$ cat config.mk
export PLATFORM = ihp-sg13g2
export DESIGN_NAME = bram_port_arbiter
export DESIGN_NICKNAME = d
export VERILOG_FILES = /design/src/rtl/bram_port_arbiter.sv
export SDC_FILE = /design/constraint.sdc
export NUM_CORES = 1
export LEC_CHECK = 0
export ABC_CLOCK_PERIOD_IN_PS = 2650
export BUFFER_PORTS_ARGS = -buffer_cell sg13g2_buf_2
export CAP_MARGIN = 40
export CORE_UTILIZATION = 30
export DETAILED_ROUTE_END_ITERATION = 7
export GPL_TIMING_DRIVEN = 0
export HOLD_SLACK_MARGIN = 0.08
export PLACE_DENSITY = 0.65
export SLEW_MARGIN = 20
export SYNTH_ARGS = -nofsm -noshare
export SYNTH_HDL_FRONTEND = slang
export SYNTH_SLANG_ARGS = --single-unit
$ cat constraint.sdc
create_clock -name clk -period 2.65 [get_ports clk]
set_clock_uncertainty 0.2 [all_clocks]
set_input_delay 0.265 -clock clk [delete_from_list [all_inputs] [get_ports clk]]
set_output_delay 0.265 -clock clk [all_outputs]
set_load 0.01 [all_outputs]
$ cat src/rtl/bram_port_arbiter.sv
// Round-robin arbiter sharing one block_ram_dpi port between N_REQ requesters, with read-return routing.
// Define BRAM_ARB_BURST_EN to enable locked bursts (up to MAX_BURST consecutive grants to one owner).
module bram_port_arbiter #(
  parameter int N_REQ     = 2,
  parameter int AW        = 32,
  parameter int DW        = 64,
  parameter int RD_LAT    = 1,
  parameter int MAX_BURST = 16
) (
  input  logic                clk,
  input  logic                rst_n,
  input  logic [N_REQ-1:0]    req,
  input  logic [N_REQ-1:0]    req_we,
  input  logic [N_REQ-1:0]    req_lock,
  input  logic [N_REQ*AW-1:0] req_addr,
  input  logic [N_REQ*DW-1:0] req_wdata,
  output logic [N_REQ-1:0]    gnt,
  output logic [N_REQ-1:0]    rvalid,
  output logic [DW-1:0]       rdata,
  output logic [AW-1:0]       bram_addr,
  output logic [DW-1:0]       bram_wdata,
  output logic                bram_wen,
  input  logic [DW-1:0]       bram_rdata
);

  localparam int IW = (N_REQ > 1) ? $clog2(N_REQ) : 1;
  localparam logic [IW-1:0] LAST_ID = IW'(N_REQ - 1);

  logic [IW-1:0] rr_ptr, rr_nx, arb_win, win;
  logic          arb_found, granted;
  logic [AW-1:0] addr_q;
  logic [DW-1:0] wdata_q;
  logic          rd_vld_p [RD_LAT];
  logic [IW-1:0] rd_id_p  [RD_LAT];

  function automatic logic [IW-1:0] next_id(input logic [IW-1:0] id);
    return (id == LAST_ID) ? '0 : id + 1'b1;
  endfunction

  always_comb begin
    int idx;
    arb_found = 1'b0;
    arb_win   = '0;
    idx       = 0;
    for (int k = 0; k < N_REQ; k++) begin
      idx = int'(rr_ptr) + k;
      if (idx >= N_REQ) idx = idx - N_REQ;
      if (!arb_found && req[idx]) begin
        arb_found = 1'b1;
        arb_win   = idx[IW-1:0];
      end
    end
  end

`ifdef BRAM_ARB_BURST_EN
  localparam int BW = $clog2(MAX_BURST + 1);

  typedef enum logic {ARB, LOCKED} state_t;
  state_t        state, state_nx;
  logic [IW-1:0] owner, owner_nx;
  logic [BW-1:0] beat_cnt, beat_nx;

  // Dropping req while locked falls through to normal arbitration in the same cycle
  always_comb begin
    state_nx = state;
    owner_nx = owner;
    beat_nx  = beat_cnt;
    rr_nx    = rr_ptr;
    granted  = 1'b0;
    win      = arb_win;
    if (rst_n) begin
      if (state == LOCKED && req[owner]) begin
        granted = 1'b1;
        win     = owner;
        beat_nx = beat_cnt + 1'b1;
        if (!req_lock[owner] || beat_nx == BW'(MAX_BURST)) begin
          state_nx = ARB;
          beat_nx  = '0;
          rr_nx    = next_id(owner);
        end
      end else begin
        state_nx = ARB;
        beat_nx  = '0;
        if (arb_found) begin
          granted = 1'b1;
          rr_nx   = next_id(arb_win);
          if (req_lock[arb_win] && MAX_BURST > 1) begin
            state_nx = LOCKED;
            owner_nx = arb_win;
            beat_nx  = BW'(1);
          end
        end
      end
    end
  end

  always_ff @(posedge clk or negedge rst_n) begin
    if (!rst_n) begin
      state    <= ARB;
      owner    <= '0;
      beat_cnt <= '0;
    end else begin
      state    <= state_nx;
      owner    <= owner_nx;
      beat_cnt <= beat_nx;
    end
  end
`else
  logic unused_lock;
  assign unused_lock = ^req_lock;

  always_comb begin
    granted = rst_n & arb_found;
    win     = arb_win;
    rr_nx   = granted ? next_id(arb_win) : rr_ptr;
  end
`endif

  always_comb begin
    gnt = '0;
    if (granted) gnt[win] = 1'b1;
  end

  assign bram_wen   = granted & req_we[win];
  assign bram_addr  = granted ? req_addr[win*AW +: AW]  : addr_q;
  assign bram_wdata = granted ? req_wdata[win*DW +: DW] : wdata_q;
  assign rdata      = bram_rdata;

  always_ff @(posedge clk or negedge rst_n) begin
    if (!rst_n) begin
      rr_ptr  <= '0;
      addr_q  <= '0;
      wdata_q <= '0;
    end else begin
      rr_ptr <= rr_nx;
      if (granted) begin
        addr_q  <= req_addr[win*AW +: AW];
        wdata_q <= req_wdata[win*DW +: DW];
      end
    end
  end

  // Read-return pipe: stage p0 captured at the grant edge, rvalid taken from the last stage
  always_ff @(posedge clk or negedge rst_n) begin
    if (!rst_n) begin
      for (int i = 0; i < RD_LAT; i++) rd_vld_p[i] <= 1'b0;
    end else begin
      rd_vld_p[0] <= granted & ~req_we[win];
      for (int i = 1; i < RD_LAT; i++) rd_vld_p[i] <= rd_vld_p[i-1];
    end
  end

  always_ff @(posedge clk) begin
    rd_id_p[0] <= win;
    for (int i = 1; i < RD_LAT; i++) rd_id_p[i] <= rd_id_p[i-1];
  end

  always_comb begin
    rvalid = '0;
    if (rd_vld_p[RD_LAT-1]) rvalid[rd_id_p[RD_LAT-1]] = 1'b1;
  end

endmodule

==> results of run 1 <==
-- routing by layer --
metal / part of all wire [%] / GRT usage, % / vias up
Metal5: 0 / 0 / -
Metal3: 46 / 18.2 / 193
Metal1: - / - / 3461
Metal2: 51 / 26.5 / 3268
Metal4: 3.1 / 0.328 / 0
-- power by group through the flow --
stage / Clock (mW) / Sequential (mW) / Combinational, mW
6_report: 1.39 / 2.31 / 1.16
5_1_grt: 1.47 / 2.32 / 1.25
4_1_cts: 1.41 / 2.31 / 1.14
3_5_place_dp: 0 / 2.33 / 0.806
3_3_place_gp: 0 / 2.33 / 0.770
2_1_floorplan: 0 / 2.32 / 0.361
-- cell usage after synthesis, drive strengths merged --
cell type  number  area share [%]
a21o            2            0.26
dfrbpq         99              50
nand2          97             7.3
and4            1            0.15
nor2b           1           0.094
or2             1           0.094
buf           120              13
and2            6            0.57
a21oi           1           0.094
o21ai           1           0.094
nand3         289              27
tiehi           1           0.076
nand2b          1           0.094
inv             1           0.057
-- flip-flops by register name (all words and copies together), names as in the netlist --
register and count:
rd_vld_p 1, wdata_q 64, rd_id_p 1, rr_ptr 1, addr_q 32
-- kinds of logic after synthesis --
family | count (synthesis) | synth area share (%)
AND/OR/NAND/NOR | 396 | 35.6
buffers and inverters | 121 | 13.4
flip-flops | 99 | 50.5
AO/OA/AOI/OAI | 4 | 0.453
other | 1 | 0.0755
-- stage by stage --
step | hold WS [ns] | setup slack [ns] | instances | instance area, µm²
floorplan | 0.0994 | 1.37 | 621 | 9610
global route | 0.139 | 0.0445 | 1276 | 17400
global placement | 0.107 | -0.159 | 982 | 12900
finish | 0.124 | 0.199 | 1276 | 17400
detailed placement | 0.118 | 0.0858 | 1051 | 13400
CTS | 0.128 | 0.0817 | 1276 | 17400
-- placed cells by master (no fill, tap or decap), drive strengths merged --
cell type / instances
buf: 567
and4: 1
nor2b: 1
and2: 6
inv: 14
or2: 1
nand3: 289
a21o: 2
o21ai: 1
a21oi: 1
tiehi: 1
dlygate4sd3: 195
nand2: 97
dfrbpq: 99
nand2b: 1
-- cell type report --
cell class	count	share of cell area, %
tie	1	0.0417
clock buffer	17	4.31
clock inverter	13	0.407
timing repair buffer	625	40.0
multi-input combinational	400	19.9
buffer	120	7.37
sequential	99	27.9
inverter	1	0.0313
-- how the worst max path moves through the flow --
stage,startpoint,endpoint,slack (ns),depth (start not counted)
6_report,rst_n,bram_wdata[49],0.20,13
5_1_grt,rst_n,bram_wdata[49],0.04,13
4_1_cts,rst_n,bram_wdata[35],0.08,13
3_5_place_dp,rst_n,bram_wdata[35],0.09,13
3_3_place_gp,rst_n,bram_wdata[43],-0.16,8
2_1_floorplan,req[1],bram_wdata[55],1.37,7
-- what timing repair did --
action                                  4_1_cts  5_1_grt
hold buffers                                195        0
hold endpoints to repair                     98        0
endpoints found under the setup margin        0       21
setup buffers                                 0        0
resized for setup                             0        2
==> results.sh, run 1 <==
export IMPL_n_tap_cell=0
export IMPL_rsz0062_at_grt="no"
export IMPL_seq_area_frac_synth_pct=50.5
export IMPL_path_clk_slew_ns=0.03
export IMPL_final_setup_tns_ns=0
export IMPL_dp_hpwl_mm=29.2
export IMPL_cp_required_ns=2.18
export IMPL_port_buffers=361
export IMPL_fp_coreArea_um2=31000
export IMPL_max_vdd_ir_drop_mv=2.99
export IMPL_routed_wl_mm=39.0
export IMPL_grt_pass1_vias=7369
export IMPL_synth_nets=885
export IMPL_seqPwrFrac_pct=47.6
export IMPL_slowest_stage="buf_2"
export IMPL_first_pass_iters=4
export IMPL_grt_usage_pct=11.0
export IMPL_hold_viol=0
export IMPL_grt_max_degree=17
export IMPL_metal4_length_mm=1.21
export IMPL_worst_pin_slew_ns=0.268
export IMPL_die_y_um=214
export IMPL_dr_wl_metal3_mm=17.9
export IMPL_fin_util_pct=56.0
export IMPL_rr_worst_depth=10
export IMPL_p_sw_uw=987
export IMPL_worstHoldEndpoint="rr_ptr"
export IMPL_vias=6922
export IMPL_worstReg2RegEnd="wdata_q[60]"
export IMPL_maxSlewViolCount=0
export IMPL_cp_start_kind="input port"
export IMPL_critPathMaxFanout=8
export IMPL_synth_cell_types=18
export IMPL_die_w_um=214
export IMPL_areaGrowthSynthToFinish_pct=81.0
export IMPL_max_clock_path_buffers=2
export IMPL_cts_tree="done"
export IMPL_cts_sinks=99
export IMPL_wl_per_cell_um=30.5
export IMPL_crit_buf_inv=10
export IMPL_seq_area_um2=4850
export IMPL_worstSetupEndpointType="primary output"
export IMPL_p_per_area_nw_per_um2=279
export IMPL_crit_type="input port to primary output"
export IMPL_drive_gt1_share_pct=33.5
export IMPL_syn_inst=621
export IMPL_grt_remaining_overflow=0
export IMPL_antenna_found_initial=0
export IMPL_r2r_setup_slack_ns=0.44
export IMPL_min_path_cells=1
export IMPL_path_common_cell="buf_1"
export IMPL_gp_congestion=0.666
export IMPL_ioPinCount=429
export IMPL_cts_root_buf="buf_8"
export IMPL_fin_crit_sh_pct=92.5
export IMPL_grt_pass1_wl_mm=56.3
export IMPL_arrival_ns=1.99
export IMPL_yosys_warnings=1
export IMPL_nFillCells=1674
export IMPL_ant_nets=0
export IMPL_max_stage_delay_ns=0.17
export IMPL_drv_fanout=1
export IMPL_syn_avg_cell_area_um2=15.5
export IMPL_path_delay_family="buffers and inverters"
export IMPL_max_freq_mhz=408
export IMPL_drcViolationCount=0
export IMPL_leakagePower_nw=1030
export IMPL_path_cells="buf_2, buf_1, buf_1, buf_2, and2_1, buf_4, buf_8, buf_1, buf_4, buf_1, nand3_1, nand3_1, buf_2"
export IMPL_status="finished with violations"
export IMPL_r2r_start="rr_ptr"
export IMPL_ys_ff_latch=99
export IMPL_p_clk_share_pct=28.5
export IMPL_p_int_mw=3.87
export IMPL_comb_power_share_pct=23.8
export IMPL_num_nets_final=1529
export IMPL_htreeDepth=4
export IMPL_clock_latency_ns=0.29
export IMPL_max_cap_violations=0
export IMPL_rows=46
export IMPL_setup_viol=0
export IMPL_cts_made_buffers=17
export IMPL_num_antenna_cells=0
export IMPL_via_per_inst=5.42
export IMPL_violations="fanout limit"
export IMPL_swShare_pct=20.3
export IMPL_fin_crit_ns=2.45
export IMPL_die_area_um2=45800
export IMPL_syn_area_um2=9610
export IMPL_start_util_pct=31.0
export IMPL_metal2_length_mm=19.9
export IMPL_hold_class="flop to flop"
export IMPL_p_total_mw=4.86
export IMPL_drt_iter0_markers=354
export IMPL_hold_start="rr_ptr"
export IMPL_multi_input_comb_area_um2=3470
export IMPL_relSlewSlack_pct=89.3
Note: power is estimated with default switching activity, not from simulation.
==> inputs of run 2 (changes only) <==
--- a/config.mk
+++ b/config.mk
@@ -8,11 +8,12 @@
 export ABC_CLOCK_PERIOD_IN_PS = 2650
 export BUFFER_PORTS_ARGS = -buffer_cell sg13g2_buf_2
 export CAP_MARGIN = 40
-export CORE_UTILIZATION = 30
+export CORE_UTILIZATION = 47
+export CTS_BUF_LIST = sg13g2_buf_4 sg13g2_buf_8
 export DETAILED_ROUTE_END_ITERATION = 7
 export GPL_TIMING_DRIVEN = 0
 export HOLD_SLACK_MARGIN = 0.08
-export PLACE_DENSITY = 0.65
+export PLACE_DENSITY = 0.94
 export SLEW_MARGIN = 20
 export SYNTH_ARGS = -nofsm -noshare
 export SYNTH_HDL_FRONTEND = slang
==> run 2 against run 1 <==
Register-to-register slack better by 0.04 ns. Flip-flop and latch count stayed put. The run still ends with fanout limit unresolved. Core utilization is 27 points higher. Cell count is 2.0% lower. First-iteration DRC count is 56% higher.
==> results.sh, run 2 (synthesized netlist as in run 1, its figures left out) <==
export IMPL_status="finished with violations"
export IMPL_violations="fanout limit"
export IMPL_start_util_pct=48.2
export IMPL_num_nets_final=1503
export IMPL_drv_fanout=1
export IMPL_cp_required_ns=2.18
export IMPL_nFillCells=638
export IMPL_grt_pass1_vias=7605
export IMPL_grt_max_degree=17
export IMPL_worstSetupEndpointType="primary output"
export IMPL_rsz0062_at_grt="no"
export IMPL_metal4_length_mm=3.66
export IMPL_via_per_inst=6.22
export IMPL_leakagePower_nw=402
export IMPL_critPathMaxFanout=8
export IMPL_fp_coreArea_um2=19900
export IMPL_r2r_start="rr_ptr"
export IMPL_reg_top3="wdata_q x64, addr_q x32"
export IMPL_die_w_um=178
export IMPL_first_pass_iters=5
export IMPL_worst_pin_slew_ns=0.281
export IMPL_cts_tree="done"
export IMPL_ant_nets=0
export IMPL_hold_start="req_wdata[32]"
export IMPL_hold_viol=0
export IMPL_fin_crit_ns=2.42
export IMPL_hold_class="input port to flop"
export IMPL_routed_wl_mm=43.2
export IMPL_cts_setup_buffers=0
export IMPL_max_vdd_ir_drop_mv=4.71
export IMPL_max_freq_mhz=414
export IMPL_cts_made_buffers=17
export IMPL_grt_remaining_overflow=0
export IMPL_grt_pass1_wl_mm=62.2
export IMPL_metal2_length_mm=22.0
export IMPL_cts_root_buf="buf_8"
export IMPL_vias=7770
export IMPL_cp_start_kind="input port"
export IMPL_gp_congestion=0.636
export IMPL_maxSlewViolCount=0
export IMPL_dp_hpwl_mm=27.2
export IMPL_drt_iter0_markers=554
export IMPL_clock_latency_ns=0.22
export IMPL_crit_type="input port to primary output"
export IMPL_antenna_found_initial=0
export IMPL_n_tap_cell=0
export IMPL_max_clock_path_buffers=2
export IMPL_max_cap_violations=0
export IMPL_die_area_um2=31700
export IMPL_relSlewSlack_pct=88.8
export IMPL_largest_register="wdata_q"
export IMPL_setup_viol=0
export IMPL_worstReg2RegEnd="wdata_q[59]"
export IMPL_p_total_mw=4.37
export IMPL_seq_area_um2=4850
export IMPL_port_buffers=361
export IMPL_areaGrowthSynthToFinish_pct=73.0
export IMPL_path_clk_slew_ns=0.03
export IMPL_min_path_cells=3
export IMPL_drive_gt1_share_pct=34.1
export IMPL_rr_worst_depth=10
export IMPL_final_setup_tns_ns=0
export IMPL_cts_sinks=99
export IMPL_p_per_area_nw_per_um2=263
export IMPL_worstHoldEndpoint="wdata_q[32]"
export IMPL_num_antenna_cells=0
export IMPL_largest_reg_flops=64
export IMPL_fin_crit_sh_pct=91.1
export IMPL_arrival_ns=1.95
export IMPL_drcViolationCount=0
export IMPL_grt_usage_pct=17.8
export IMPL_final_common_cell="buf_2"
export IMPL_r2r_setup_slack_ns=0.48
export IMPL_ioPinCount=429
export IMPL_dr_wl_metal3_mm=17.4
export IMPL_rows=37
export IMPL_die_y_um=178
export IMPL_wl_per_cell_um=34.6
export IMPL_multi_input_comb_area_um2=3470
export IMPL_layout_common_cells="buf_2 (379), nand3_1 (289), dlygate4sd3_1 (170)"
export IMPL_htreeDepth=4
[run 2: cell types whose count changed in the layout (fill, tap and decap cells not counted)]
cell           change
dlygate4sd3_1     -25
buf_16            -16
buf_8             +16
buf_2              -2
buf_1              +1
[run 2: what timing repair did]
item / CTS / global route
resized for setup: 0 / 0
hold buffers: 168 / 2
endpoints found under the hold margin: 91 / 2
setup endpoints to repair: 0 / 0
[run 2: routing by layer]
layer	global-route usage [%]	part of all wire [%]	vias to the layer above
Metal1	-	-	3407
Metal2	47.0	51	3762
Metal3	25.0	40	587
Metal4	1.63	8.5	14
Metal5	0.102	0.35	-
[run 2: final cells by class]
| cell class | instances | area share, % |
|---|---|---|
| sequential | 99 | 29.2 |
| timing repair buffer | 599 | 39.4 |
| inverter | 1 | 0.0327 |
| clock inverter | 13 | 0.426 |
| tie | 1 | 0.0436 |
| multi-input combinational | 400 | 20.8 |
| buffer | 120 | 7.71 |
| clock buffer | 17 | 2.41 |
[run 2: worst max-delay path by stage]
stage               startpoint              to  slack, ns
floorplan               req[1]  bram_wdata[55]       1.37
global placement         rst_n  bram_wdata[59]      0.003
detailed placement       rst_n  bram_wdata[51]       0.30
CTS                     req[1]  bram_wdata[60]       0.30
global route             rst_n  bram_wdata[47]       0.12
finish                   rst_n  bram_wdata[50]       0.23
[run 2: power breakdown]
group	internal (mW)	switching, mW
registers	2.28	0.0477
logic	0.625	0.526
clock network	0.483	0.408
[run 2: worst max-delay path: stages]
cell	delay, ns
buf_2	0.08
buf_1	0.14
buf_1	0.23
and2_1	0.16
buf_8	0.09
buf_8	0.07
buf_1	0.24
buf_8	0.15
buf_1	0.18
nand3_1	0.14
nand3_1	0.09
buf_2	0.11
[run 2: stage by stage]
stage | hold WS (ns) | std cells | utilization, % | worst slack [ns] | instance area [µm²]
finish | 0.0835 | 1250 | 83.4 | 0.235 | 16600
global route | 0.0806 | 1250 | 83.4 | 0.120 | 16600
CTS | 0.0801 | 1248 | 83.2 | 0.298 | 16600
detailed placement | 0.118 | 1050 | 67.1 | 0.303 | 13400
global placement | 0.110 | 982 | 64.6 | 0.00313 | 12900
floorplan | 0.0994 | 621 | - | 1.37 | 9610
==> inputs of run 3 (changes only) <==
--- a/config.mk
+++ b/config.mk
@@ -8,13 +8,16 @@
 export ABC_CLOCK_PERIOD_IN_PS = 2650
 export BUFFER_PORTS_ARGS = -buffer_cell sg13g2_buf_2
 export CAP_MARGIN = 40
-export CORE_UTILIZATION = 47
+export CELL_PAD_IN_SITES_DETAIL_PLACEMENT = 1
+export CELL_PAD_IN_SITES_GLOBAL_PLACEMENT = 1
+export CORE_MARGIN = 17
+export CORE_UTILIZATION = 34
 export CTS_BUF_LIST = sg13g2_buf_4 sg13g2_buf_8
 export DETAILED_ROUTE_END_ITERATION = 7
 export GPL_TIMING_DRIVEN = 0
 export HOLD_SLACK_MARGIN = 0.08
 export PLACE_DENSITY = 0.94
-export SLEW_MARGIN = 20
+export SLEW_MARGIN = 15
 export SYNTH_ARGS = -nofsm -noshare
 export SYNTH_HDL_FRONTEND = slang
 export SYNTH_SLANG_ARGS = --single-unit
==> run 3 against run 2 <==
The flow still finishes with violations (fanout limit). Core utilization decreased by 21 points. Global-route usage decreased by 2.7 points. Sequential share of layout area decreased by 0.61 points. Via count decreased by 2.8%. Setup slack got worse by 0.081 ns. First-iteration DRC count increased by 11%. Sequential power about the same. Combinational power increased by 4%. Critical path type unchanged. Highest routed layer is now Metal4.
==> results.sh, run 3 (synthesized netlist as in run 1, its figures left out) <==
export IMPL_status="finished with violations"
export IMPL_violations="fanout limit"
export IMPL_ioPinCount=429
export IMPL_start_util_pct=35.3
export IMPL_nFillCells=1883
export IMPL_port_buffers=361
export IMPL_fin_crit_ns=2.50
export IMPL_drive_gt1_share_pct=33.7
export IMPL_r2r_setup_slack_ns=0.44
export IMPL_crit_buf_inv=10
export IMPL_cp_startpoint="rst_n"
export IMPL_hold_class="input port to flop"
export IMPL_via_per_inst=5.94
export IMPL_path_common_cell="buf_2"
export IMPL_max_stage_delay_ns=0.20
export IMPL_max_vdd_ir_drop_mv=5.46
export IMPL_die_w_um=202
export IMPL_slowest_stage="buf_1"
export IMPL_crit_type="input port to primary output"
export IMPL_placed_area_um2=13400
export IMPL_critPathMaxFanout=8
export IMPL_fin_util_pct=62.4
export IMPL_setup_viol=0
export IMPL_grt_remaining_overflow=0
export IMPL_max_cap_violations=0
export IMPL_drv_fanout=1
export IMPL_grt_usage_pct=15.1
export IMPL_vias=7551
export IMPL_cts_tree="done"
export IMPL_wl_per_cell_um=37.6
export IMPL_r2r_start="rr_ptr"
export IMPL_worstSetupEndpointType="primary output"
export IMPL_htreeDepth=4
export IMPL_dr_wl_metal3_mm=19.3
export IMPL_die_area_um2=40900
export IMPL_cts_sinks=99
export IMPL_areaGrowthSynthToFinish_pct=76.7
export IMPL_clock_latency_ns=0.24
export IMPL_largest_register="wdata_q"
export IMPL_routed_wl_mm=47.8
export IMPL_path_delay_family="buffers and inverters"
export IMPL_largest_reg_flops=64
export IMPL_grt_pass1_vias=7719
export IMPL_path_cells="buf_2, buf_1, buf_1, buf_2, and2_1, buf_8, buf_8, buf_2, buf_8, buf_1, nand3_1, nand3_1, buf_2"
export IMPL_fp_coreArea_um2=27200
export IMPL_metal4_length_mm=2.68
export IMPL_num_antenna_cells=0
export IMPL_grt_pass1_wl_mm=68.0
export IMPL_leakagePower_nw=659
export IMPL_max_clock_path_buffers=2
export IMPL_relSlewSlack_pct=89.2
export IMPL_fin_hold_ws_ns=0.102
export IMPL_final_area_um2=17000
export IMPL_cts_root_buf="buf_8"
export IMPL_rsz0062_at_grt="no"
export IMPL_drt_iter0_markers=617
export IMPL_max_freq_mhz=401
export IMPL_worst_pin_slew_ns=0.271
export IMPL_dp_cells=1051
export IMPL_p_per_area_nw_per_um2=261
export IMPL_antenna_found_initial=0
export IMPL_grt_max_degree=17
export IMPL_cp_required_ns=2.18
export IMPL_reg_top3="wdata_q x64, addr_q x32"
export IMPL_cts_made_buffers=17
export IMPL_layout_common_cells="buf_2 (382), nand3_1 (289), dlygate4sd3_1 (191)"
export IMPL_final_common_cell="buf_2"
export IMPL_path_clk_slew_ns=0.03
export IMPL_final_setup_tns_ns=0
export IMPL_fin_crit_sh_pct=94.2
export IMPL_num_nets_final=1525
export IMPL_gp_congestion=0.687
export IMPL_rows=43
export IMPL_drcViolationCount=0
export IMPL_maxSlewViolCount=0
export IMPL_first_pass_iters=5
export IMPL_hold_start="req_wdata[15]"
export IMPL_hold_viol=0
export IMPL_cp_start_kind="input port"
export IMPL_layout_cells_non_filler=1272
export IMPL_dp_hpwl_mm=31.5
export IMPL_n_tap_cell=0
export IMPL_die_y_um=202
export IMPL_ant_nets=0
export IMPL_arrival_ns=2.03
export IMPL_metal2_length_mm=25.9
run 3: changes by cell type in the layout (fill, tap and decap cells not counted), sizes merged:
cell and delta:
buf +1, dlygate4sd3 +21
run 3: where the power goes:
part	switching, mW	internal, mW
clock	0.426	0.483
sequential	0.0423	2.28
combinational	0.539	0.663
total	1.01	3.42
run 3: worst reg2reg max path: cells and delay by family, from the launching register on:
| family | cells | stage delay [ns] |
|---|---|---|
| and+or+nand+nor | 3 | 0.35 |
| buffers and inverters | 7 | 1.35 |
| DFF | 1 | 0.19 |
run 3: final timing paths:
| kind | end | cells past startpoint |
|---|---|---|
| max in group asynchronous | wdata_q[12] | 5 |
| setup reg to reg | wdata_q[62] | 10 |
| min in group asynchronous | wdata_q[9] | 3 |
| hold reg to reg | rr_ptr | 1 |
| setup / recovery | bram_wdata[53] | 13 |
| hold / removal | wdata_q[15] | 3 |
run 3: final cells by class:
class / count / area (µm²) / share of cell area (%)
buffer: 120 / 1280 / 7.55
clock buffer: 17 / 401 / 2.36
timing repair buffer: 621 / 6900 / 40.6
clock inverter: 13 / 70.8 / 0.417
inverter: 1 / 5.44 / 0.0321
sequential: 99 / 4850 / 28.6
multi-input combinational: 400 / 3470 / 20.4
tie: 1 / 7.26 / 0.0427
run 3: timing repair:
| item | CTS | global route |
|---|---|---|
| hold buffers | 188 | 3 |
| setup endpoints to repair | 0 | 29 |
| setup buffers | 0 | 0 |
| resized for setup | 0 | 3 |
| endpoints found under the hold margin | 97 | 2 |
run 3: metrics by stage:
stage / setup slack (ns) / power (mW)
finish: 0.154 / 4.43
global route: 0.0323 / 4.57
CTS: 0.0538 / 4.35
detailed placement: 0.0640 / 3.15
global placement: -0.0725 / 3.09
floorplan: 1.37 / 2.68
run 3: per-layer routing:
layer	vias to the layer above	part of all wire (%)	track usage (%)
Metal5	-	0	0
Metal1	3460	-	-
Metal3	322	40	21.1
Metal2	3769	54	40.6
Metal4	0	5.6	1.32
